### src/rtl/fetch_unit_pkg.sv
// Shared fetch-stage definitions: HLT opcode, fetch FSM state encodings and
// the helper that recognises a HLT instruction word.
package fetch_unit_pkg;

   localparam logic [3:0] OPCODE_HLT = 4'hF;

   typedef enum logic [2:0] {
      ST_IDLE   = 3'd0,
      ST_REQ    = 3'd1,
      ST_WAIT   = 3'd2,
      ST_HOLD   = 3'd3,
      ST_HALTED = 3'd4
   } fetch_state_e;

   function automatic logic is_hlt(input logic [3:0] opcode);
      return opcode == OPCODE_HLT;
   endfunction

endpackage

### src/rtl/fetch_unit_if.sv
// Fetch-stage bus bundle: instruction-memory read channel plus the
// valid/ready output slot towards decode.
interface fetch_unit_if #(
   parameter int ADDR_W = 16,
   parameter int DATA_W = 16
);
   logic              mem_req;
   logic [ADDR_W-1:0] mem_addr;
   logic              mem_ready;
   logic              mem_rvalid;
   logic [DATA_W-1:0] mem_rdata;
   logic              id_valid;
   logic              id_ready;
   logic [DATA_W-1:0] id_instr;
   logic [ADDR_W-1:0] id_pc;

   modport master (
      output mem_req, mem_addr, id_valid, id_instr, id_pc,
      input  mem_ready, mem_rvalid, mem_rdata, id_ready
   );

   modport slave (
      input  mem_req, mem_addr, id_valid, id_instr, id_pc,
      output mem_ready, mem_rvalid, mem_rdata, id_ready
   );
endinterface

### src/rtl/fetch_skid_buf.sv
// One-entry {instr, pc} holding register that parks a returned word while
// decode is back-pressuring the output slot.
module fetch_skid_buf #(
   parameter int ADDR_W = 16,
   parameter int DATA_W = 16
) (
   input  logic              clk_i,
   input  logic              rst_i,
   input  logic              load_i,
   input  logic              unload_i,
   input  logic              clear_i,
   input  logic [DATA_W-1:0] instr_i,
   input  logic [ADDR_W-1:0] pc_i,
   output logic              full_o,
   output logic [DATA_W-1:0] instr_o,
   output logic [ADDR_W-1:0] pc_o
);
   logic              full_q, full_d;
   logic [DATA_W-1:0] instr_q, instr_d;
   logic [ADDR_W-1:0] pc_q, pc_d;

   always_comb begin
      full_d  = full_q;
      instr_d = instr_q;
      pc_d    = pc_q;
      if (clear_i) begin
         full_d = 1'b0;
      end else if (load_i) begin
         full_d  = 1'b1;
         instr_d = instr_i;
         pc_d    = pc_i;
      end else if (unload_i) begin
         full_d = 1'b0;
      end
   end

   always_ff @(posedge clk_i) begin
      if (rst_i) begin
         full_q  <= 1'b0;
         instr_q <= '0;
         pc_q    <= '0;
      end else begin
         full_q  <= full_d;
         instr_q <= instr_d;
         pc_q    <= pc_d;
      end
   end

   assign full_o  = full_q;
   assign instr_o = instr_q;
   assign pc_o    = pc_q;
endmodule

### src/rtl/fetch_unit.sv
// Instruction-fetch stage: one outstanding memory read per PC, output slot
// plus skid buffer towards decode, wrong-path discard and HLT parking.
module fetch_unit
   import fetch_unit_pkg::*;
#(
   parameter int                ADDR_W    = 16,
   parameter int                DATA_W    = 16,
   parameter logic [DATA_W-1:0] NOP_INSTR = '0
) (
   input  logic              clk_i,
   input  logic              rst_i,
   input  logic [ADDR_W-1:0] pc_i,
   input  logic              pc_redirect_i,
   fetch_unit_if.master      bus,
   output logic              stall_o,
   output logic              halted_o
);
   fetch_state_e      state_q, state_d;
   logic [ADDR_W-1:0] req_pc_q, req_pc_d;
   logic              drop_q, drop_d;
   logic              out_valid_q, out_valid_d;
   logic [DATA_W-1:0] out_instr_q, out_instr_d;
   logic [ADDR_W-1:0] out_pc_q, out_pc_d;

   logic              skid_load, skid_unload, skid_clear, skid_full;
   logic [DATA_W-1:0] skid_instr;
   logic [ADDR_W-1:0] skid_pc;
   logic              slot_free, mem_acc;

   fetch_skid_buf #(.ADDR_W(ADDR_W), .DATA_W(DATA_W)) u_skid (
      .clk_i    (clk_i),
      .rst_i    (rst_i),
      .load_i   (skid_load),
      .unload_i (skid_unload),
      .clear_i  (skid_clear),
      .instr_i  (bus.mem_rdata),
      .pc_i     (req_pc_q),
      .full_o   (skid_full),
      .instr_o  (skid_instr),
      .pc_o     (skid_pc)
   );

   assign slot_free = ~out_valid_q | bus.id_ready;
   assign mem_acc   = (state_q == ST_REQ) & bus.mem_ready;

   always_comb begin
      state_d     = state_q;
      req_pc_d    = req_pc_q;
      drop_d      = drop_q;
      out_valid_d = out_valid_q & ~bus.id_ready;
      out_instr_d = out_instr_q;
      out_pc_d    = out_pc_q;
      skid_load   = 1'b0;
      skid_unload = 1'b0;
      skid_clear  = pc_redirect_i & (state_q != ST_HALTED);

      unique case (state_q)
         ST_IDLE: state_d = ST_REQ;
         ST_REQ: begin
            if (bus.mem_ready) begin
               req_pc_d = pc_i;
               // The PC shown alongside a redirect is wrong-path.
               drop_d   = pc_redirect_i;
               state_d  = ST_WAIT;
            end
         end
         ST_WAIT: begin
            if (bus.mem_rvalid) begin
               drop_d = 1'b0;
               if (drop_q || pc_redirect_i) begin
                  state_d = ST_REQ;
               end else if (slot_free) begin
                  out_valid_d = 1'b1;
                  out_instr_d = bus.mem_rdata;
                  out_pc_d    = req_pc_q;
                  state_d     = is_hlt(bus.mem_rdata[DATA_W-1 -: 4]) ? ST_HALTED : ST_REQ;
               end else begin
                  skid_load = 1'b1;
                  state_d   = ST_HOLD;
               end
            end else if (pc_redirect_i) begin
               drop_d = 1'b1;
            end
         end
         ST_HOLD: begin
            if (pc_redirect_i) begin
               state_d = ST_REQ;
            end else if (bus.id_ready) begin
               skid_unload = 1'b1;
               out_valid_d = 1'b1;
               out_instr_d = skid_instr;
               out_pc_d    = skid_pc;
               state_d     = is_hlt(skid_instr[DATA_W-1 -: 4]) ? ST_HALTED : ST_REQ;
            end
         end
         ST_HALTED: state_d = ST_HALTED;
         default:   state_d = ST_IDLE;
      endcase
   end

   always_ff @(posedge clk_i) begin
      if (rst_i) begin
         state_q     <= ST_IDLE;
         req_pc_q    <= '0;
         drop_q      <= 1'b0;
         out_valid_q <= 1'b0;
         out_instr_q <= NOP_INSTR;
         out_pc_q    <= '0;
      end else begin
         state_q     <= state_d;
         req_pc_q    <= req_pc_d;
         drop_q      <= drop_d;
         out_valid_q <= out_valid_d;
         out_instr_q <= out_instr_d;
         out_pc_q    <= out_pc_d;
      end
   end

   assign bus.mem_req  = (state_q == ST_REQ);
   assign bus.mem_addr = pc_i;
   assign bus.id_valid = out_valid_q;
   assign bus.id_instr = out_valid_q ? out_instr_q : NOP_INSTR;
   assign bus.id_pc    = out_pc_q;
   assign stall_o      = ~mem_acc;
   assign halted_o     = (state_q == ST_HALTED);

   // The skid is only ever filled from WAIT and drained back to REQ, so a
   // full skid outside HOLD would mean a lost word.
   logic unused_full;
   assign unused_full = skid_full;
endmodule

### src/flat_wrapper.sv
// flat-port wrapper written by rule: the top's interface ports become plain ports
module fetch_unit_flat import fetch_unit_pkg::*;
#(
   parameter int                ADDR_W    = 16,
   parameter int                DATA_W    = 16,
   parameter logic [DATA_W-1:0] NOP_INSTR = '0
)
  (clk_i, rst_i, pc_i, pc_redirect_i, stall_o, halted_o, bus_mem_req, bus_mem_addr, bus_id_valid, bus_id_instr, bus_id_pc, bus_mem_ready, bus_mem_rvalid, bus_mem_rdata, bus_id_ready);
  fetch_unit_if #(.ADDR_W(ADDR_W), .DATA_W(DATA_W)) bus_i ();
  input  logic clk_i;
  input  logic rst_i;
  input  logic [ADDR_W-1:0] pc_i;
  input  logic pc_redirect_i;
  output logic stall_o;
  output logic halted_o;
  output wire logic [$bits(bus_i.mem_req)-1:0] bus_mem_req;
  output wire logic [$bits(bus_i.mem_addr)-1:0] bus_mem_addr;
  output wire logic [$bits(bus_i.id_valid)-1:0] bus_id_valid;
  output wire logic [$bits(bus_i.id_instr)-1:0] bus_id_instr;
  output wire logic [$bits(bus_i.id_pc)-1:0] bus_id_pc;
  input wire logic [$bits(bus_i.mem_ready)-1:0] bus_mem_ready;
  input wire logic [$bits(bus_i.mem_rvalid)-1:0] bus_mem_rvalid;
  input wire logic [$bits(bus_i.mem_rdata)-1:0] bus_mem_rdata;
  input wire logic [$bits(bus_i.id_ready)-1:0] bus_id_ready;
  assign bus_mem_req = bus_i.mem_req;
  assign bus_mem_addr = bus_i.mem_addr;
  assign bus_id_valid = bus_i.id_valid;
  assign bus_id_instr = bus_i.id_instr;
  assign bus_id_pc = bus_i.id_pc;
  assign bus_i.mem_ready = bus_mem_ready;
  assign bus_i.mem_rvalid = bus_mem_rvalid;
  assign bus_i.mem_rdata = bus_mem_rdata;
  assign bus_i.id_ready = bus_id_ready;
  fetch_unit #(.ADDR_W(ADDR_W), .DATA_W(DATA_W), .NOP_INSTR(NOP_INSTR)) u_core (.clk_i(clk_i), .rst_i(rst_i), .pc_i(pc_i), .pc_redirect_i(pc_redirect_i), .bus(bus_i), .stall_o(stall_o), .halted_o(halted_o));
endmodule
### config.mk
export PLATFORM = asap7
export DESIGN_NAME = fetch_unit_flat
export DESIGN_NICKNAME = d
export VERILOG_FILES = /design/src/rtl/fetch_unit_pkg.sv /design/src/rtl/fetch_unit_if.sv /design/src/rtl/fetch_skid_buf.sv /design/src/rtl/fetch_unit.sv /design/src/flat_wrapper.sv
export SDC_FILE = /design/constraint.sdc
export NUM_CORES = 1
export LEC_CHECK = 0
export ABC_AREA = 1
export BUFFER_PORTS_ARGS = -buffer_cell BUFx3_ASAP7_75t_R
export CAP_MARGIN = 20
export CORE_MARGIN = 2
export CORE_UTILIZATION = 37
export CORNER = BC
export DETAILED_ROUTE_END_ITERATION = 8
export SKIP_LAST_GASP = 1
export SYNTH_ARGS = -nofsm -noshare
export SYNTH_HDL_FRONTEND = slang
export SYNTH_SLANG_ARGS = --single-unit
### constraint.sdc
# times in ps, capacitances in fF
create_clock -name clk_i -period 300 [get_ports clk_i]
set_input_delay 30 -clock clk_i [delete_from_list [all_inputs] [get_ports clk_i]]
set_output_delay 30 -clock clk_i [all_outputs]
set_load 2 [all_outputs]
### asap7_excerpts/config.mk
# From asap7/config.mk (excerpt)
# The design's config.mk overrides what is set with ?=.
export DONT_USE_CELLS          = *x1p*_ASAP7* *xp*_ASAP7*
export DONT_USE_CELLS          += SDF* ICG*
export IO_PLACER_H             ?= M4
export IO_PLACER_V             ?= M5
export MIN_ROUTING_LAYER       ?= M2
export MIN_CLK_ROUTING_LAYER   ?= M4
export MAX_ROUTING_LAYER       ?= M7
### asap7_excerpts/tech.lef
# From asap7/lef/asap7_tech_1x_201209.lef (excerpt)
LAYER M1
  TYPE ROUTING ;
  DIRECTION VERTICAL ;
  PITCH 0.036 ;
  WIDTH 0.018 ;
END M1
LAYER M2
  TYPE ROUTING ;
  DIRECTION HORIZONTAL ;
  WIDTH 0.018 ;
  PITCH 0.045 0.036 ;
END M2
LAYER M3
  TYPE ROUTING ;
  DIRECTION VERTICAL ;
  PITCH 0.036 ;
  WIDTH 0.018 ;
END M3
LAYER M4
  TYPE ROUTING ;
  DIRECTION HORIZONTAL ;
  PITCH 0.048 ;
  WIDTH 0.024 ;
END M4
LAYER M5
  TYPE ROUTING ;
  DIRECTION VERTICAL ;
  PITCH 0.048 ;
  WIDTH 0.024 ;
END M5
LAYER M6
  TYPE ROUTING ;
  DIRECTION HORIZONTAL ;
  PITCH 0.064 ;
  WIDTH 0.032 ;
END M6
LAYER M7
  TYPE ROUTING ;
  DIRECTION VERTICAL ;
  PITCH 0.064 ;
  WIDTH 0.032 ;
  TYPE ROUTING ;
  DIRECTION VERTICAL ;
END M7
# From asap7/lef/asap7sc7p5t_28_R_1x_220121a.lef (excerpt)
SITE asap7sc7p5t
  CLASS CORE ;
  SIZE 0.054 BY 0.270 ;
END asap7sc7p5t
### asap7_excerpts/setRC.tcl
# From asap7/setRC.tcl (excerpt)
# Resistance in kohm and capacitance in fF, per um of wire. Final timing uses extracted values instead.
set_layer_rc -layer M2 -resistance 4.62311E-02 -capacitance 1.84542E-01
set_layer_rc -layer M3 -resistance 3.63251E-02 -capacitance 1.53955E-01
set_layer_rc -layer M4 -resistance 2.03083E-02 -capacitance 1.89434E-01
set_layer_rc -layer M5 -resistance 1.93005E-02 -capacitance 1.71593E-01
set_layer_rc -layer M6 -resistance 1.18619E-02 -capacitance 1.76146E-01
set_layer_rc -layer M7 -resistance 1.25311E-02 -capacitance 1.47030E-01
set_wire_rc -signal -resistance 3.23151E-02 -capacitance 1.73323E-01
set_wire_rc -clock -resistance 5.13971E-02 -capacitance 1.44549E-01
### asap7_excerpts/cells.lib
/* An excerpt, not the whole library; the values are those that the flow read. It holds, for a
   selection of cell families, the type with the most instances after synthesis of the first run.
   Some cells of the worst setup path after synthesis of the first run are included. Delay tables
   are given for some arcs of that path. All files have the units and conditions of the first. Other
   cells, attributes and tables are omitted. */
/* asap7/lib/NLDM/asap7sc7p5t_AO_RVT_FF_nldm_211120.lib.gz */
library (asap7sc7p5t_AO_RVT_FF_nldm_211120) {
  delay_model : table_lookup;
  capacitive_load_unit (1,ff);
  leakage_power_unit : "1pW";
  time_unit : "1ps";
  voltage_unit : "1V";
  nom_temperature : 0;
  nom_voltage : 0.77;
  operating_conditions (PVT_0P77V_0C) {
    process : 1;
    temperature : 0;
    voltage : 0.77;
  }
  cell (AOI21x1_ASAP7_75t_R) {
    area : 0.11664;
    leakage_power () {
      value : 80.7926;
    }
    pin (Y) {
      direction : output;
      function : "(!A1 * !B) + (!A2 * !B)";
      max_capacitance : 23.04;
    }
    pin (A1) {
      direction : input;
      capacitance : 1.23979;
      rise_capacitance : 1.22328;
      fall_capacitance : 1.23979;
    }
    pin (A2) {
      direction : input;
      capacitance : 1.08977;
      rise_capacitance : 1.08884;
      fall_capacitance : 1.08977;
    }
    pin (B) {
      direction : input;
      capacitance : 1.24162;
      rise_capacitance : 1.24162;
      fall_capacitance : 1.23913;
    }
  }
}
/* asap7/lib/NLDM/asap7sc7p5t_INVBUF_RVT_FF_nldm_220122.lib.gz */
library (asap7sc7p5t_INVBUF_RVT_FF_nldm_211120) {
  cell (INVx1_ASAP7_75t_R) {
    area : 0.04374;
    leakage_power () {
      value : 32.6162;
    }
    pin (Y) {
      direction : output;
      function : "!A";
      max_capacitance : 46.08;
    }
    pin (A) {
      direction : input;
      capacitance : 0.683716;
      rise_capacitance : 0.683678;
      fall_capacitance : 0.683716;
    }
  }
}
/* asap7/lib/NLDM/asap7sc7p5t_SIMPLE_RVT_FF_nldm_211120.lib.gz */
library (asap7sc7p5t_SIMPLE_RVT_FF_nldm_250407) {
  lu_table_template (delay_template_7x7) {
    variable_1 : input_net_transition;
    variable_2 : total_output_net_capacitance;
  }
  cell (NAND2x1_ASAP7_75t_R) {
    area : 0.08748;
    cell_leakage_power : 73.0228;
    leakage_power () {
      value : 73.0228;
    }
    pin (Y) {
      direction : output;
      function : "(!A) + (!B)";
      max_capacitance : 46.08;
    }
    pin (A) {
      direction : input;
      capacitance : 1.07898;
      rise_capacitance : 1.07898;
      fall_capacitance : 1.04531;
    }
    pin (B) {
      direction : input;
      capacitance : 1.08055;
      rise_capacitance : 1.07894;
      fall_capacitance : 1.08055;
    }
  }
  cell (NAND2x2_ASAP7_75t_R) {
    area : 0.1458;
    pin (Y) {
      direction : output;
      function : "(!A) + (!B)";
      max_capacitance : 92.16;
      timing () {
        related_pin : "B";
        timing_sense : negative_unate;
        timing_type : combinational;
        cell_rise (delay_template_7x7) {
          index_1 ("5, 10, 20, 40, 80, 160, 320");
          index_2 ("1.44, 2.88, 5.76, 11.52, 23.04, 46.08, 92.16");
          values ( \
            "6.34255, 8.44249, 12.4331, 20.1678, 35.4578, 65.9191, 126.773", \
            "7.92297, 10.0419, 14.0515, 21.8378, 37.182, 67.673, 128.519", \
            "10.1703, 12.9648, 17.418, 25.23, 40.6147, 71.1516, 132.055", \
            "13.4707, 17.103, 22.9483, 32.1045, 47.5638, 78.1597, 139.102", \
            "18.4065, 23.1983, 30.8732, 42.9056, 61.3501, 92.3147, 153.208", \
            "26.0384, 32.2279, 42.4121, 58.3301, 82.613, 119.963, 181.664", \
            "38.362, 46.5426, 59.8287, 80.7345, 113.105, 162.384, 237.035" \
          );
        }
      }
    }
    pin (A) {
      direction : input;
      capacitance : 2.09909;
      rise_capacitance : 2.09909;
      fall_capacitance : 2.03619;
    }
    pin (B) {
      direction : input;
      capacitance : 2.22176;
      rise_capacitance : 2.21795;
      fall_capacitance : 2.22176;
    }
  }
  cell (NOR2x1_ASAP7_75t_R) {
    area : 0.08748;
    pin (Y) {
      direction : output;
      function : "(!A * !B)";
      max_capacitance : 46.08;
      timing () {
        related_pin : "B";
        timing_sense : negative_unate;
        timing_type : combinational;
        cell_fall (delay_template_7x7) {
          index_1 ("5, 10, 20, 40, 80, 160, 320");
          index_2 ("0.72, 1.44, 2.88, 5.76, 11.52, 23.04, 46.08");
          values ( \
            "5.76459, 7.58798, 11.061, 17.8188, 31.1867, 57.8425, 111.108", \
            "7.09374, 9.07232, 12.5792, 19.3799, 32.7821, 59.4597, 112.744", \
            "8.81029, 11.4265, 15.6103, 22.5113, 35.9617, 62.696, 115.993", \
            "11.1162, 14.5169, 20.0074, 28.5541, 42.3803, 69.1332, 122.453", \
            "14.1667, 18.6409, 25.8586, 37.1815, 54.4579, 82.1005, 135.469", \
            "18.2503, 24.149, 33.5791, 48.4299, 71.3225, 106.142, 161.47", \
            "23.5388, 31.4111, 43.8414, 63.4648, 93.5587, 139.744, 209.659" \
          );
        }
      }
    }
    pin (A) {
      direction : input;
      capacitance : 1.08944;
      rise_capacitance : 1.05275;
      fall_capacitance : 1.08944;
    }
    pin (B) {
      direction : input;
      capacitance : 1.10419;
      rise_capacitance : 1.10419;
      fall_capacitance : 1.10223;
    }
  }
}
/* asap7/lib/NLDM/asap7sc7p5t_SEQ_RVT_FF_nldm_220123.lib */
library (asap7sc7p5t_SEQ_RVT_FF_nldm_220123) {
  cell (DFFHQNx1_ASAP7_75t_R) {
    area : 0.2916;
    leakage_power () {
      value : 150.698;
    }
    pin (QN) {
      direction : output;
      function : "IQN";
      max_capacitance : 46.08;
    }
    pin (CLK) {
      direction : input;
      capacitance : 0.52201;
      rise_capacitance : 0.517449;
      fall_capacitance : 0.52201;
    }
    pin (D) {
      direction : input;
      capacitance : 0.62135;
      rise_capacitance : 0.62135;
      fall_capacitance : 0.619256;
    }
    ff (IQN,IQNN) {
      clocked_on : "CLK";
      next_state : "!D";
    }
  }
}
Word level (Yosys, flattened, before mapping). Cells that the tools add are included.

Bits in registers: 85. Word-level logic and storage cells: 76. Bits of input ports: 38.

Bitwise logic cells: 8. Mux-type cells: 36. Equality and inequality tests: 15. Reduce and logical (&&, ||, !) cells: 9.

Operator list (number): $mux 16 (11); $pmux 16 s2 (2); $mux 3 (8); $pmux 3 s5 (1); $mux 1 (12); $ne 3x3->1 const B (3); $eq 4x4->1 const B (2); $ne 2x2->1 const B (4); $eq 3x2->1 const B (2); $reduce_and 3->1 (2); $reduce_and 6->1 (1); $ne 2x1->1 const B (2); $not 1->1 (4); $pmux 1 s2 (2); $reduce_and 2->1 (2); $reduce_bool 2->1 (2); $and 1x1->1 (3); $eq 3x1->1 const B (1); $eq 3x3->1 const B (1); $logic_not 3->1 (1); $logic_or 1x1->1 (1); $or 1x1->1 (1).

Logic depth before layout (Yosys ltp). Gate-level depths: netlist of the first run.

Depth in word-level cells: 7. Mapped depth: 9. Mapped depth without buffers: 7.

Cells and area by module. From an unflattened synthesis of the first run, not the netlist that was laid out.

Cells, all modules: 624. Area, all modules: 79.592 µm².

Modules (own cells, without submodules): fetch_unit (cells an instance 438, area each 49.864 µm², instances 1); fetch_skid_buf (cells an instance 186, area each 29.729 µm², instances 1).

Least setup slack after synthesis of the first run. No wires, ideal clock.

Path kind: flip-flop to flip-flop. From: register u_core.state_q[2]. To: register u_core.out_instr_q[10]. Arrival time: 173.0 ps. Period minus slack after synthesis: 186.9 ps. Stages on the path, launching flop included: 9. Required time: 286.1 ps. Slack: 113.1 ps. Cells stage by stage: DFFHQNx1 INVx1 NOR2x1 NAND2x2 BUFx6f NAND2x1 NAND2x1 NAND2x1 AOI21x1.

Word-level cells in the longest chain between the ends: 3. Elaborated cells on any way between the ends: 10.

RTL lines: start, declared (line fetch_unit.sv:18) `fetch_state_e state_q, state_d;`; start signal, assigned (line fetch_unit.sv:110) `state_q <= state_d;`; $eq 3x2->1 (on tied branches); $ne 2x1->1 (no source line) (tied with other cells); $reduce_and 6->1 (no source line); end signal, assigned (line fetch_unit.sv:114) `out_instr_q <= out_instr_d;`; end, declared (line fetch_unit.sv:22) `logic [DATA_W-1:0] out_instr_q, out_instr_d;`.

Several ways; a longest one is shown, not always the timed one. A chain may end at the register's enable or synchronous reset.

Final worst setup path of the first run.
From: register u_core.state_q[1]. To: output stall_o.

Word-level cells in the longest chain between the ends: 3.

RTL lines: $eq 3x1->1 (line fetch_unit.sv:44) `assign mem_acc = (state_q == ST_REQ) & bus.mem_ready;`; $and 1x1->1 (line fetch_unit.sv:44); $not 1->1 (line fetch_unit.sv:124) `assign stall_o = ~mem_acc;`; end, declared (line flat_wrapper.sv:14) `output logic stall_o;`.

Every way passes these cells.

Use of the excerpt's cells after synthesis of the first run.
Cells by type: NAND2x1 (number 151, area of all instances 13.209 µm²); INVx1 (number 93, area of all instances 4.068 µm²); DFFHQNx1 (number 85, area of all instances 24.786 µm²); AOI21x1 (number 85, area of all instances 9.914 µm²); NOR2x1 (number 27, area of all instances 2.362 µm²); NAND2x2 (number 9, area of all instances 1.312 µm²); types not in the excerpt (17) (number 183, area of all instances 18.575 µm²); total (number 633, area of all instances 74.227 µm²).

Slew, load and delay along the worst setup path after synthesis of the first run. No wires, ideal clock.

Path kind: flip-flop to flip-flop. Clock arrival at the launching flip-flop: 0.0 ps.

Arcs: DFFHQNx1 (arc CLK -> QN, transitions rise -> fall, slew at the input 0.0 ps, fanout 4, load 5.80 fF, cell delay 49.0 ps); INVx1 (arc A -> Y, transitions fall -> rise, slew at the input 38.4 ps, fanout 2, load 1.76 fF, cell delay 16.4 ps); NOR2x1 (arc B -> Y, transitions rise -> fall, slew at the input 20.0 ps, fanout 8, load 6.47 fF, cell delay 24.2 ps); NAND2x2 (arc B -> Y, transitions fall -> rise, slew at the input 36.2 ps, fanout 8, load 8.89 fF, cell delay 26.7 ps); BUFx6f (arc A -> Y, transitions rise -> rise, slew at the input 36.1 ps, fanout 10, load 10.76 fF, cell delay 22.4 ps); NAND2x1 (arc B -> Y, transitions rise -> fall, slew at the input 14.9 ps, fanout 1, load 1.05 fF, cell delay 7.8 ps); NAND2x1 (arc A -> Y, transitions fall -> rise, slew at the input 9.8 ps, fanout 1, load 1.08 fF, cell delay 10.3 ps); NAND2x1 (arc A -> Y, transitions rise -> fall, slew at the input 12.2 ps, fanout 1, load 1.09 fF, cell delay 7.7 ps); AOI21x1 (arc A2 -> Y, transitions fall -> rise, slew at the input 10.1 ps, fanout 1, load 0.62 fF, cell delay 8.5 ps).

Arrival time: 173.0 ps. Required time: 286.1 ps. Slack: 113.1 ps.

==> impl_results.md, run 1 <==
* Outcome: completed
* HPWL Detailed at ~1100 um
* Adder-cell share of the synthesized area at 0%
* Clock power share at 27.2%
* End point of the critical path: stall_o
* Fin nets at 741
* Synth warn at 1
* Syn Nets at 671
* Vias in the first global route at 4,822
* Register area share after synthesis at 33.39%
* Clk sinks at between 80 and 90
* Pins over their slew limit at 0
* Max VDD drop at 2.836 mV
* Final Routed Wirelength at 1561 um
* P_sw at 0.0003341 W
* Critical Path, Cell by Cell: NAND2x1, NOR2x1, NAND2x2, BUFx3
* Critical Path Max Stage Delay at ~61 ps
* CTS Buffer Depth at 2
* Worst setup startpoint: u_core.state_q[1]
* M2 Resource Use GR at 13.90%
* Xor-xnor portion of the synthesized cell area at 0%
* RR Startpoint: u_core.state_q[1]
* Distinct cells, synth at 23
* Pint at 0.0006301 W
* RSZ-0062 raised after global routing: false
* Clock Skews at 2.583 ps
* Row Count at 51
* Layout area overhead at 13.65%
* Final Wtd Congestion at 0.5498
* Sequential power share at 48.4%
* Worst slew margin at 47.47%
* Highest Clock Rate at roughly 3.6 GHz
* M3 Usage GRT at 10.38%
* Fin. Hold Viols at 0
* FILL cells at 997
* GR Util M4 at 2.384%
* Mapped Cells at 633
* CP required at 270 ps
* CTS Buf Count at 9
* TritonCTS clock tree: done
* Leakage at 51.76 nW
* Finished Cell Area at about 84 um2
* Post-synthesis compound-gate area fraction at 24.20%
* First-pass GRT wire length at 2446 um
* Die Span X at 18.16 um
* I/O pin count at 90
* GRT Overall Usage at 5.801%
* Residual DRC at 0
* Min cycle time layout at between 200 and 300 ps
* Critical-path top delay cell: DFFHQNx1
* Initial core utilization at roughly two fifths
* Final-report setup violation count at 0
* Maximum capacitance violations at 0
* Pre-antenna DRT Iters at 3
* Grt ovf at 0
* Total number of vias at between 5,000 and 6,000
* Final period util at 91.41%
* Largest family of logic cells by synthesized area: simple AND/OR/NAND/NOR gates
* Crit Path Max Fanout at 24
* I/O Buffers at just under 90
* Share of layout cells above drive strength 1 at 22.03%
* Htree depth at 3
* Comb pwr share at 24.4%
* Clk root buf: BUFx4
* Arr. time, crit path at around 240 ps
* Core area at 194.1 um2
* Reg2Reg Depth at 6
* Cell Area, Synth at 74.23 um2
* Worst hold path type: input port to flop
* Die H at 18.16 um
* Postcts setup bufs at 0
* Pwr Density at 11,430 nW/um2
* Reg2Reg Setup Slack at 55 ps
* ANT nets after route at 0
* Largest net degree at the start of global routing at roughly 50
* Yosys reg bits at 85
* Initial drt markers at 80
* TNS Setup at 0 ps
* GR peak layer: M2
* Post-synthesis simple-gate area fraction at 29.54%
* Reg-to-reg critical path endpoint: u_core.out_instr_q[3]
* Crit end category: primary output
* Mean Syn Cell Area at 0.1173 um2
* DIE AREA at 329.9 um2
* Switching part of the total at 34.65%
* Clk pin slew, worst setup/hold paths at approximately 20 ps
* Via/cell ratio at roughly 6.3
* Worst-Skew Late Latency at 48 ps
* Startpoint Class: flop
* Worst-Margin Slew at 168.1 ps
* Area of placed instances at around 80 um2
* N_diodes at 0
* Routed length per placed instance at roughly 1.9 um
* CP Class: flop to primary output
final cells by class:
cell class              count  area [um2]  area share, %
flip-flops and latches     85       24.79          29.38
clock inverters             4      0.5686         0.6740
repair buffers            120       10.73          12.72
clock buffers              12       1.225          1.452
well taps                 102       2.974          3.526
inverters                  95       4.184          4.960
multi-input cells         392       39.89          47.29
repair_timing:
action,CTS,global route
endpoints found under the setup margin,0,0
resized for setup,0,0
hold buffers,16,0
hold endpoints to repair,16,0
kinds of logic after synthesis:
| kind of cell | count (synthesis) |
|---|---|
| flip-flops | 85 |
| AND/OR/NAND/NOR | 233 |
| AO/OA/AOI/OAI | 159 |
| buffers and inverters | 156 |
cells in the mapped netlist, drive strengths merged:
master / number / area, um2
NAND3: 3 / 0.4811
AO21: 21 / 1.837
INV: 95 / 4.184
AOI211: 1 / 0.1750
OR2: 1 / 0.08748
OA21: 2 / 0.2041
NOR3: 2 / 0.3208
OR4: 33 / 3.368
NOR2: 30 / 2.799
AND2: 3 / 0.2624
NAND2: 160 / 14.52
AND3: 1 / 0.08748
AOI21: 85 / 9.914
BUF: 61 / 5.365
OAI21: 50 / 5.832
DFFHQN: 85 / 24.79
worst min-delay path by stage:
stage | to | slack [ps] | depth (start not counted) | startpoint
finish | u_core.u_skid.instr_o[0] | 3 | 4 | bus_mem_rdata[0]
global route | u_core.u_skid.instr_o[7] | 0.5 | 4 | bus_mem_rdata[7]
CTS | u_core.u_skid.instr_o[6] | 0.7 | 4 | bus_mem_rdata[6]
detailed placement | u_core.req_pc_q[7] | 40 | 1 | u_core.req_pc_q[7]
global placement | u_core.req_pc_q[8] | 39 | 1 | u_core.req_pc_q[8]
floorplan | u_core.req_pc_q[10] | 33 | 2 | pc_i[10]
power by group through the flow:
stage | logic [W] | clock network, W | registers, W
3_5_place_dp | 0.000231 | 0 | 0.000484
2_1_floorplan | 0.000200 | 0 | 0.000478
6_report | 0.000235 | 0.000262 | 0.000467
5_1_grt | 0.000248 | 0.000279 | 0.000468
3_3_place_gp | 0.000229 | 0 | 0.000484
4_1_cts | 0.000236 | 0.000266 | 0.000467
registers in the layout, indices dropped and copies added (netlist names):
signal and count:
u_core.bus.id_valid 1, u_core.out_instr_q 16, u_core.u_skid.instr_o 16, u_core.drop_q 1, u_core.bus.id_pc 16, u_core.state_q 3
u_core.u_skid.pc_o 16, u_core.req_pc_q 16
cells in the final DEF (no fill, tap or decap):
master        Yosys  layout
OA21x2            2       2
OR4x1            33      33
NOR3x1            2       2
BUFx16f           0       1
AND2x2            3       3
BUFx4             1       9
CKINVDCx5p33      0       1
NAND3x1           3       3
NAND2x1         151     151
AND3x1            1       1
NOR2x1           27      27
INVx5             0       1
NAND2x2           9       9
BUFx6f           10       4
INVx3             0       2
BUFx2            43      17
DFFHQNx1         85      85
AOI21x1          85      85
BUFx3             5      99
BUFx4f            2       2
NOR2x2            3       3
AOI211x1          1       1
OR2x2             1       1
INVx1            93      93
INVx2             2       2
OAI21x1          50      50
AO21x1           21      21
critical path, delay by kind of cell (launching register included):
family | cells | cell delay [ps]
simple gates | 3 | 99
flops | 1 | 61
buf+inv | 1 | 26
metal layers:
layer	share of wire, %	up-vias	routed length, um
M1	-	2118	-
M2	44	2727	693
M3	44	199	689
M4	8.1	45	127
M5	3.3	0	51
M6	0	0	0
M7	0	-	0
stage by stage:
stage	cells	total power (W)	setup WS (ps)	util, %	hold slack [ps]
2_1_floorplan	633	0.0006780	113.1	-	32.74
3_3_place_gp	777	0.0007132	68.95	41.78	39.45
3_5_place_dp	777	0.0007151	67.85	41.78	40.08
4_1_cts	809	0.0009687	25.04	43.30	0.7024
5_1_grt	810	0.0009946	13.99	43.47	0.5408
6_report	810	0.0009642	25.77	43.47	2.980
Power figures use the tool's default switching activity.
==> run 2, diff against run 1 <==
CORE_UTILIZATION = 62   (was 37)
PLACE_DENSITY = 0.87   (was unset)
==> impl_results.md, run 2 (synthesized netlist as in run 1, its figures left out) <==
* Outcome: completed (unchanged)
* CTS Buffer Depth at 2 (unchanged)
* Cts repair resizes at 0 (unchanged)
* Clk root buf: BUFx4 (unchanged)
* I/O Buffers at 89 (unchanged)
* Leakage at 52.16 nW (was 51.76 nW)
* CTS Buf Count at 9 (unchanged)
* Final-report setup violation count at 0 (unchanged)
* Routed length per placed instance at 1.816 um (was 1.927 um)
* Vias in the first global route at 4,728 (was 4,822)
* CP Class: flop to primary output (unchanged)
* Die Span X at 14.94 um (was 18.16 um)
* Die H at 14.94 um (was 18.16 um)
* Clk pin slew, worst setup/hold paths at 21 ps (was 20 ps)
* Row Count at 39 (was 51)
* Worst slew margin at 31.69% (was 47.47%)
* Cell family with most CP delay: simple AND/OR/NAND/NOR gates (unchanged)
* Clock Skews at 3.995 ps (was 2.583 ps)
* Worst hold path type: input port to flop (unchanged)
* Max VDD drop at 5.430 mV (was 2.836 mV)
* Postcts setup bufs at 0 (unchanged)
* Initial drt markers at 59 (was 80)
* RSZ-0062 raised after global routing: false (unchanged)
* Crit end category: primary output (unchanged)
* Clock power share at 29.7% (was 27.2%)
* Via/cell ratio at 6.544 (was 6.283)
* Critical Path, Cell by Cell: NAND2x1, NOR2x1, NAND2x2, BUFx3 (unchanged)
* Commonest non-fill, non-tap cells in the layout: NAND2x1, BUFx3, INVx1 (unchanged)
* Storage element area at 24.79 um2 (unchanged)
* Min cycle time layout at 250.0 ps (was 274.2 ps)
* Initial core utilization at 64.94% (was 38.25%)
* Fin. Hold Viols at 0 (unchanged)
* Total number of vias at 5,150 (was 5,089)
* Largest net degree at the start of global routing at 69 (was 51)
* Clk sinks at 85 (unchanged)
* TritonCTS clock tree: done (unchanged)
* DIE AREA at 223.2 um2 (was 329.9 um2)
* Pwr Density at 11,960 nW/um2 (was 11,430 nW/um2)
* Non-Filler Instances at 787 (was 810)
* Worst-Skew Late Latency at 49 ps (was 48 ps)
* DP Cell Count at 755 (was 777)
* Share of layout cells above drive strength 1 at 22.14% (was 22.03%)
* Area of the multi-input gates at 39.89 um2 (unchanged)
* Pins over their slew limit at 0 (unchanged)
* Pint at 0.0006779 W (was 0.0006301 W)
* Final period util at 83.33% (was 91.41%)
* Startpoint Class: flop (unchanged)
* Worst-Margin Slew at 218.6 ps (was 168.1 ps)
* GRT Overall Usage at 7.748% (was 5.801%)
* Critical Path Max Stage Delay at 60 ps (was 61 ps)
* Pre-antenna DRT Iters at 2 (was 3)
* Fin nets at 742 (was 741)
* Critical-path top delay cell: DFFHQNx1 (unchanged)
* N_diodes at 0 (unchanged)
* Grt ovf at 0 (unchanged)
* Core area at 114.3 um2 (was 194.1 um2)
* I/O pin count at 90 (unchanged)
* ANT nets after route at 0 (unchanged)
* Layout area overhead at 12.83% (was 13.65%)
* FILL cells at 589 (was 997)
* Residual DRC at 0 (unchanged)
* Comb pwr share at 23.7% (was 24.4%)
* Maximum capacitance violations at 0 (unchanged)
* Final Routed Wirelength at 1429 um (was 1561 um)
* Switching part of the total at 32.32% (was 34.65%)
* CP required at 270 ps (about the same)
* Commonest non-fill, non-tap cell in the layout: NAND2x1 (unchanged)
* HPWL Detailed at 1067 um (was 1119 um)
* Arr. time, crit path at 220 ps (was 244 ps)
* Htree depth at 3 (unchanged)
* P_sw at 0.0003238 W (was 0.0003341 W)
* TNS Setup at 0 ps (unchanged)
* Crit Path Max Fanout at 13 (was 24)
* First-pass GRT wire length at 2321 um (was 2446 um)
* Highest Clock Rate at 4.000 GHz (was 3.647 GHz)
* WP buf/inv at 1 (unchanged)
* Final Wtd Congestion at 0.5702 (was 0.5498)
* Sequential power share at 46.6% (was 48.4%)
==> run 2: changes by cell type in the layout (fill, tap and decap cells not counted) <==
cell	before	now
BUFx4f	2	3
BUFx6f	4	6
BUFx16f	1	0
BUFx12	0	2
INVx3	2	0
CKINVDCx5p33	1	0
==> run 2: worst paths after layout <==
kind,startpoint,endpoint,slack [ps],cells after the start
max reg2reg,u_core.state_q[1],u_core.out_instr_q[12],60,6
min reg2reg,u_core.req_pc_q[6],u_core.req_pc_q[6],40,1
min,bus_mem_rdata[0],u_core.u_skid.instr_o[0],3,4
max,u_core.state_q[1],stall_o,50,4
==> run 2: timing repair <==
item,CTS,global route
hold buffers,16,0
endpoints found under the hold margin,16,0
endpoints found under the setup margin,0,0
==> run 2: cell type report <==
| cell class | count | area share (%) |
|---|---|---|
| Multi-Input combinational cell | 392 | 47.63 |
| Clock buffer | 15 | 2.159 |
| Timing Repair Buffer | 121 | 12.78 |
| Clock inverter | 1 | 0.1219 |
| Sequential cell | 85 | 29.60 |
| Tap cell | 78 | 2.716 |
| Inverter | 95 | 4.997 |
==> run 2: power by group through the flow <==
stage	clock, W	combinational (W)	sequential (W)
finish	0.000298	0.000237	0.000467
floorplan	0	0.000200	0.000478
global placement	0	0.000230	0.000483
detailed placement	0	0.000232	0.000484
global route	0.000310	0.000248	0.000468
CTS	0.000298	0.000238	0.000467
==> run 2: worst reg2reg max path: stages, from the launching register on <==
cell	delay, ps
DFFHQNx1	62
NOR2x1	54
NAND2x2	57
NAND2x1	20
NAND2x1	14
NAND2x1	8
AOI21x1	12
==> run 2: layer usage <==
| layer | vias to the layer above | track usage [%] | wire length (um) |
|---|---|---|---|
| M5 | 0 | 2.150 | 39 |
| M2 | 2683 | 18.11 | 562 |
| M1 | 2120 | - | - |
| M7 | - | 0 | 0 |
| M3 | 293 | 14.25 | 653 |
| M4 | 54 | 3.408 | 173 |
| M6 | 0 | 0 | 0 |
==> run 2: per-stage QoR <==
| stage | worst slack (ps) | hold slack [ps] | cell area (um2) | utilization (%) | total power (W) |
|---|---|---|---|---|---|
| 2_1_floorplan | 113.1 | 32.74 | 74.23 | - | 0.0006780 |
| 3_5_place_dp | 68.50 | 40.08 | 80.67 | 70.58 | 0.0007163 |
| 5_1_grt | 43.34 | 2.295 | 83.75 | 73.27 | 0.001025 |
| 4_1_cts | 50.53 | 2.024 | 83.75 | 73.27 | 0.001003 |
| 6_report | 50.02 | 2.576 | 83.75 | 73.27 | 0.001002 |
| 3_3_place_gp | 73.42 | 40.00 | 80.67 | 70.58 | 0.0007132 |
==> run 3, diff against run 2 <==
CORE_UTILIZATION = 58   (was 62)
PLACE_DENSITY = 0.82   (was 0.87)
clock period = 240 ps   (was 300 ps; I/O delays follow)
==> impl_results.md, run 3 (synthesized netlist as in run 1, its figures left out) <==
* Outcome: completed (unchanged)
* Commonest non-fill, non-tap cells in the layout: NAND2x1, BUFx3, INVx1 (unchanged)
* Pwr Density at 15,030 nW/um2 (was 11,960 nW/um2)
* CP required at 216 ps (was 270 ps)
* Row Count at 41 (was 39)
* Grt ovf at 0 (unchanged)
* Reg-to-reg critical path endpoint: u_core.bus.id_pc[8] (was u_core.out_instr_q[12])
* Storage element area at 24.80 um2 (was 24.79 um2)
* Pre-antenna DRT Iters at 2 (unchanged)
* DP Cell Count at 763 (was 755)
* Largest net degree at the start of global routing at 37 (was 69)
* Crit end category: primary output (unchanged)
* WP buf/inv at 1 (unchanged)
* Share of layout cells above drive strength 1 at 25.94% (was 22.14%)
* RSZ-0062 raised after global routing: false (unchanged)
* FILL cells at 636 (was 589)
* Startpoint Class: flop (unchanged)
* Reg2Reg Setup Slack at 29 ps (was 60 ps)
* TritonCTS clock tree: done (unchanged)
* Pins over their slew limit at 0 (unchanged)
* Crit Path Max Fanout at 9 (was 13)
* Commonest non-fill, non-tap cell in the layout: NAND2x1 (unchanged)
* Non-Filler Instances at 826 (was 787)
* Final Wtd Congestion at 0.5491 (was 0.5702)
* ANT nets after route at 0 (unchanged)
* Critical Path, Cell by Cell: NAND2x1, NOR2x1, NAND2x2, BUFx3 (unchanged)
* TNS Setup at 0 ps (unchanged)
* Residual DRC at 0 (unchanged)
* Worst-Margin Slew at 123.6 ps (was 218.6 ps)
* Clk root buf: BUFx4 (unchanged)
* Critical-path top delay cell: DFFHQNx2 (was DFFHQNx1)
* Via/cell ratio at 6.506 (was 6.544)
* Fin util at 69.90% (was 73.27%)
* Highest Clock Rate at approximately 4.4 GHz
* Final-report setup violation count at 0 (unchanged)
* N_diodes at 0 (unchanged)
* Max VDD drop at 6.749 mV (was 5.430 mV)
* Total number of vias at 5,374 (was 5,150)
* Vias in the first global route at 5,031 (was 4,728)
* Arr. time, crit path at 201 ps (was 220 ps)
* Place WS at 35.24 ps (was 68.50 ps)
* Routed length per placed instance at 1.826 um (was 1.816 um)
* Initial core utilization at 59.70% (was 64.94%)
* Final Routed Wirelength at 1508 um (was 1429 um)
* Final period util at 93.92%
* CTS Buf Count at 9 (unchanged)
* Hold Crit Start: pc_i[5] (was bus_mem_rdata[0])
* Leakage at 54.79 nW (was 52.16 nW)
* Die H at 15.31 um (was 14.94 um)
* Hold Crit Endpoint: u_core.req_pc_q[5] (was u_core.u_skid.instr_o[0])
* Core area at 124.3 um2 (was 114.3 um2)
* Min cycle time layout at 225.4 ps
* Cell family with most CP delay: simple AND/OR/NAND/NOR gates (unchanged)
* Fin. Hold Viols at 0 (unchanged)
* HPWL Detailed at 1068 um (was 1067 um)
* Layout area overhead at 17.09% (was 12.83%)
* I/O Buffers at 89 (unchanged)
* Clock Skews at 3.019 ps (was 3.995 ps)
* Critical Path Max Stage Delay at 58 ps (was 60 ps)
* Reg2Reg Depth at 7 (was 6)
* Area of placed instances at 81.25 um2 (was 80.67 um2)
* GRT Overall Usage at 7.962% (was 7.748%)
* Htree depth at 3 (unchanged)
* DIE AREA at 234.5 um2 (was 223.2 um2)
* Worst hold path type: input port to flop (unchanged)
* Die Span X at 15.31 um (was 14.94 um)
* CTS Buffer Depth at 2 (unchanged)
* Worst slew margin at 61.38% (was 31.69%)
* Finished Cell Area at 86.91 um2 (was 83.75 um2)
* Clk sinks at 85 (unchanged)
* Setup WS post-layout at 14.59 ps (was 50.02 ps)
* First-pass GRT wire length at 2437 um (was 2321 um)
* Area of the multi-input gates at 39.89 um2 (unchanged)
* I/O pin count at 90 (unchanged)
* CP Class: flop to primary output (unchanged)
* Clk pin slew, worst setup/hold paths at 19 ps (was 21 ps)
* RR Startpoint: u_core.state_q[2] (was u_core.state_q[1])
* Fin nets at 777 (was 742)
* Initial drt markers at 73 (was 59)
* Hold Path Stages at 4 (unchanged)
* Worst-Skew Late Latency at 48 ps (was 49 ps)
* Maximum capacitance violations at 0 (unchanged)
[run 3: cell count changes in the layout (fill, tap and decap cells not counted)]
cell,delta
BUFx4f,-2
BUFx3,+6
BUFx24,+1
INVx3,+1
BUFx6f,+2
DFFHQNx2,+1
BUFx2,+28
DFFHQNx1,-1
INVx5,-1
[run 3: how the worst max path moves through the flow]
stage	startpoint	to	slack, ps	depth (start not counted)
finish	u_core.state_q[1]	stall_o	15	4
global route	u_core.state_q[1]	stall_o	6	4
CTS	u_core.state_q[2]	stall_o	5	4
detailed placement	u_core.state_q[2]	u_core.out_instr_q[13]	35	7
global placement	u_core.state_q[2]	u_core.bus.id_pc[0]	40	7
floorplan	u_core.state_q[2]	u_core.out_instr_q[10]	53	8
[run 3: tightest hold or removal path: stages]
cell	delay [ps]
BUFx2	11
BUFx3	12
OAI21x1	8
AOI21x1	6
[run 3: report_power, final]
part	total, W	leakage [nW]	switching, W	internal [W]
logic	0.000313	38.9	0.000201	0.000112
clock network	0.000409	1.82	0.000186	0.000223
registers	0.000584	14.0	0.0000214	0.000563
total	0.00131	54.8	0.000408	0.000898
[run 3: cell type report]
cell class / count / area share [%]
clock buffers: 15 / 2.399
clock inverters: 1 / 0.08388
inverters: 95 / 4.815
multi-input cells: 392 / 45.90
flip-flops and latches: 85 / 28.54
well taps: 82 / 2.751
repair buffers: 156 / 15.52
[run 3: metrics by stage]
step / total power (W) / hold WS (ps)
after floorplan: 0.0008475 / 26.74
after global placement: 0.0008930 / 39.07
after detailed placement: 0.0008963 / 39.74
after CTS: 0.001304 / 0.07204
after global routing: 0.001338 / 0.2539
final: 0.001306 / 1.339
[run 3: repair_timing]
action,in CTS,in global routing
resized for setup,1,0
setup buffers,0,4
hold endpoints to repair,32,2
pin swaps,0,1
setup endpoints to repair,1,1
hold buffers,41,2
[run 3: layer usage]
layer / GRT usage (%) / vias to the layer above / wire length (um)
M1: - / 2190 / -
M2: 17.60 / 2829 / 593
M3: 15.54 / 301 / 707
M4: 3.469 / 54 / 162
M5: 2.286 / 0 / 44
M6: 0 / 0 / 0
M7: 0 / - / 0
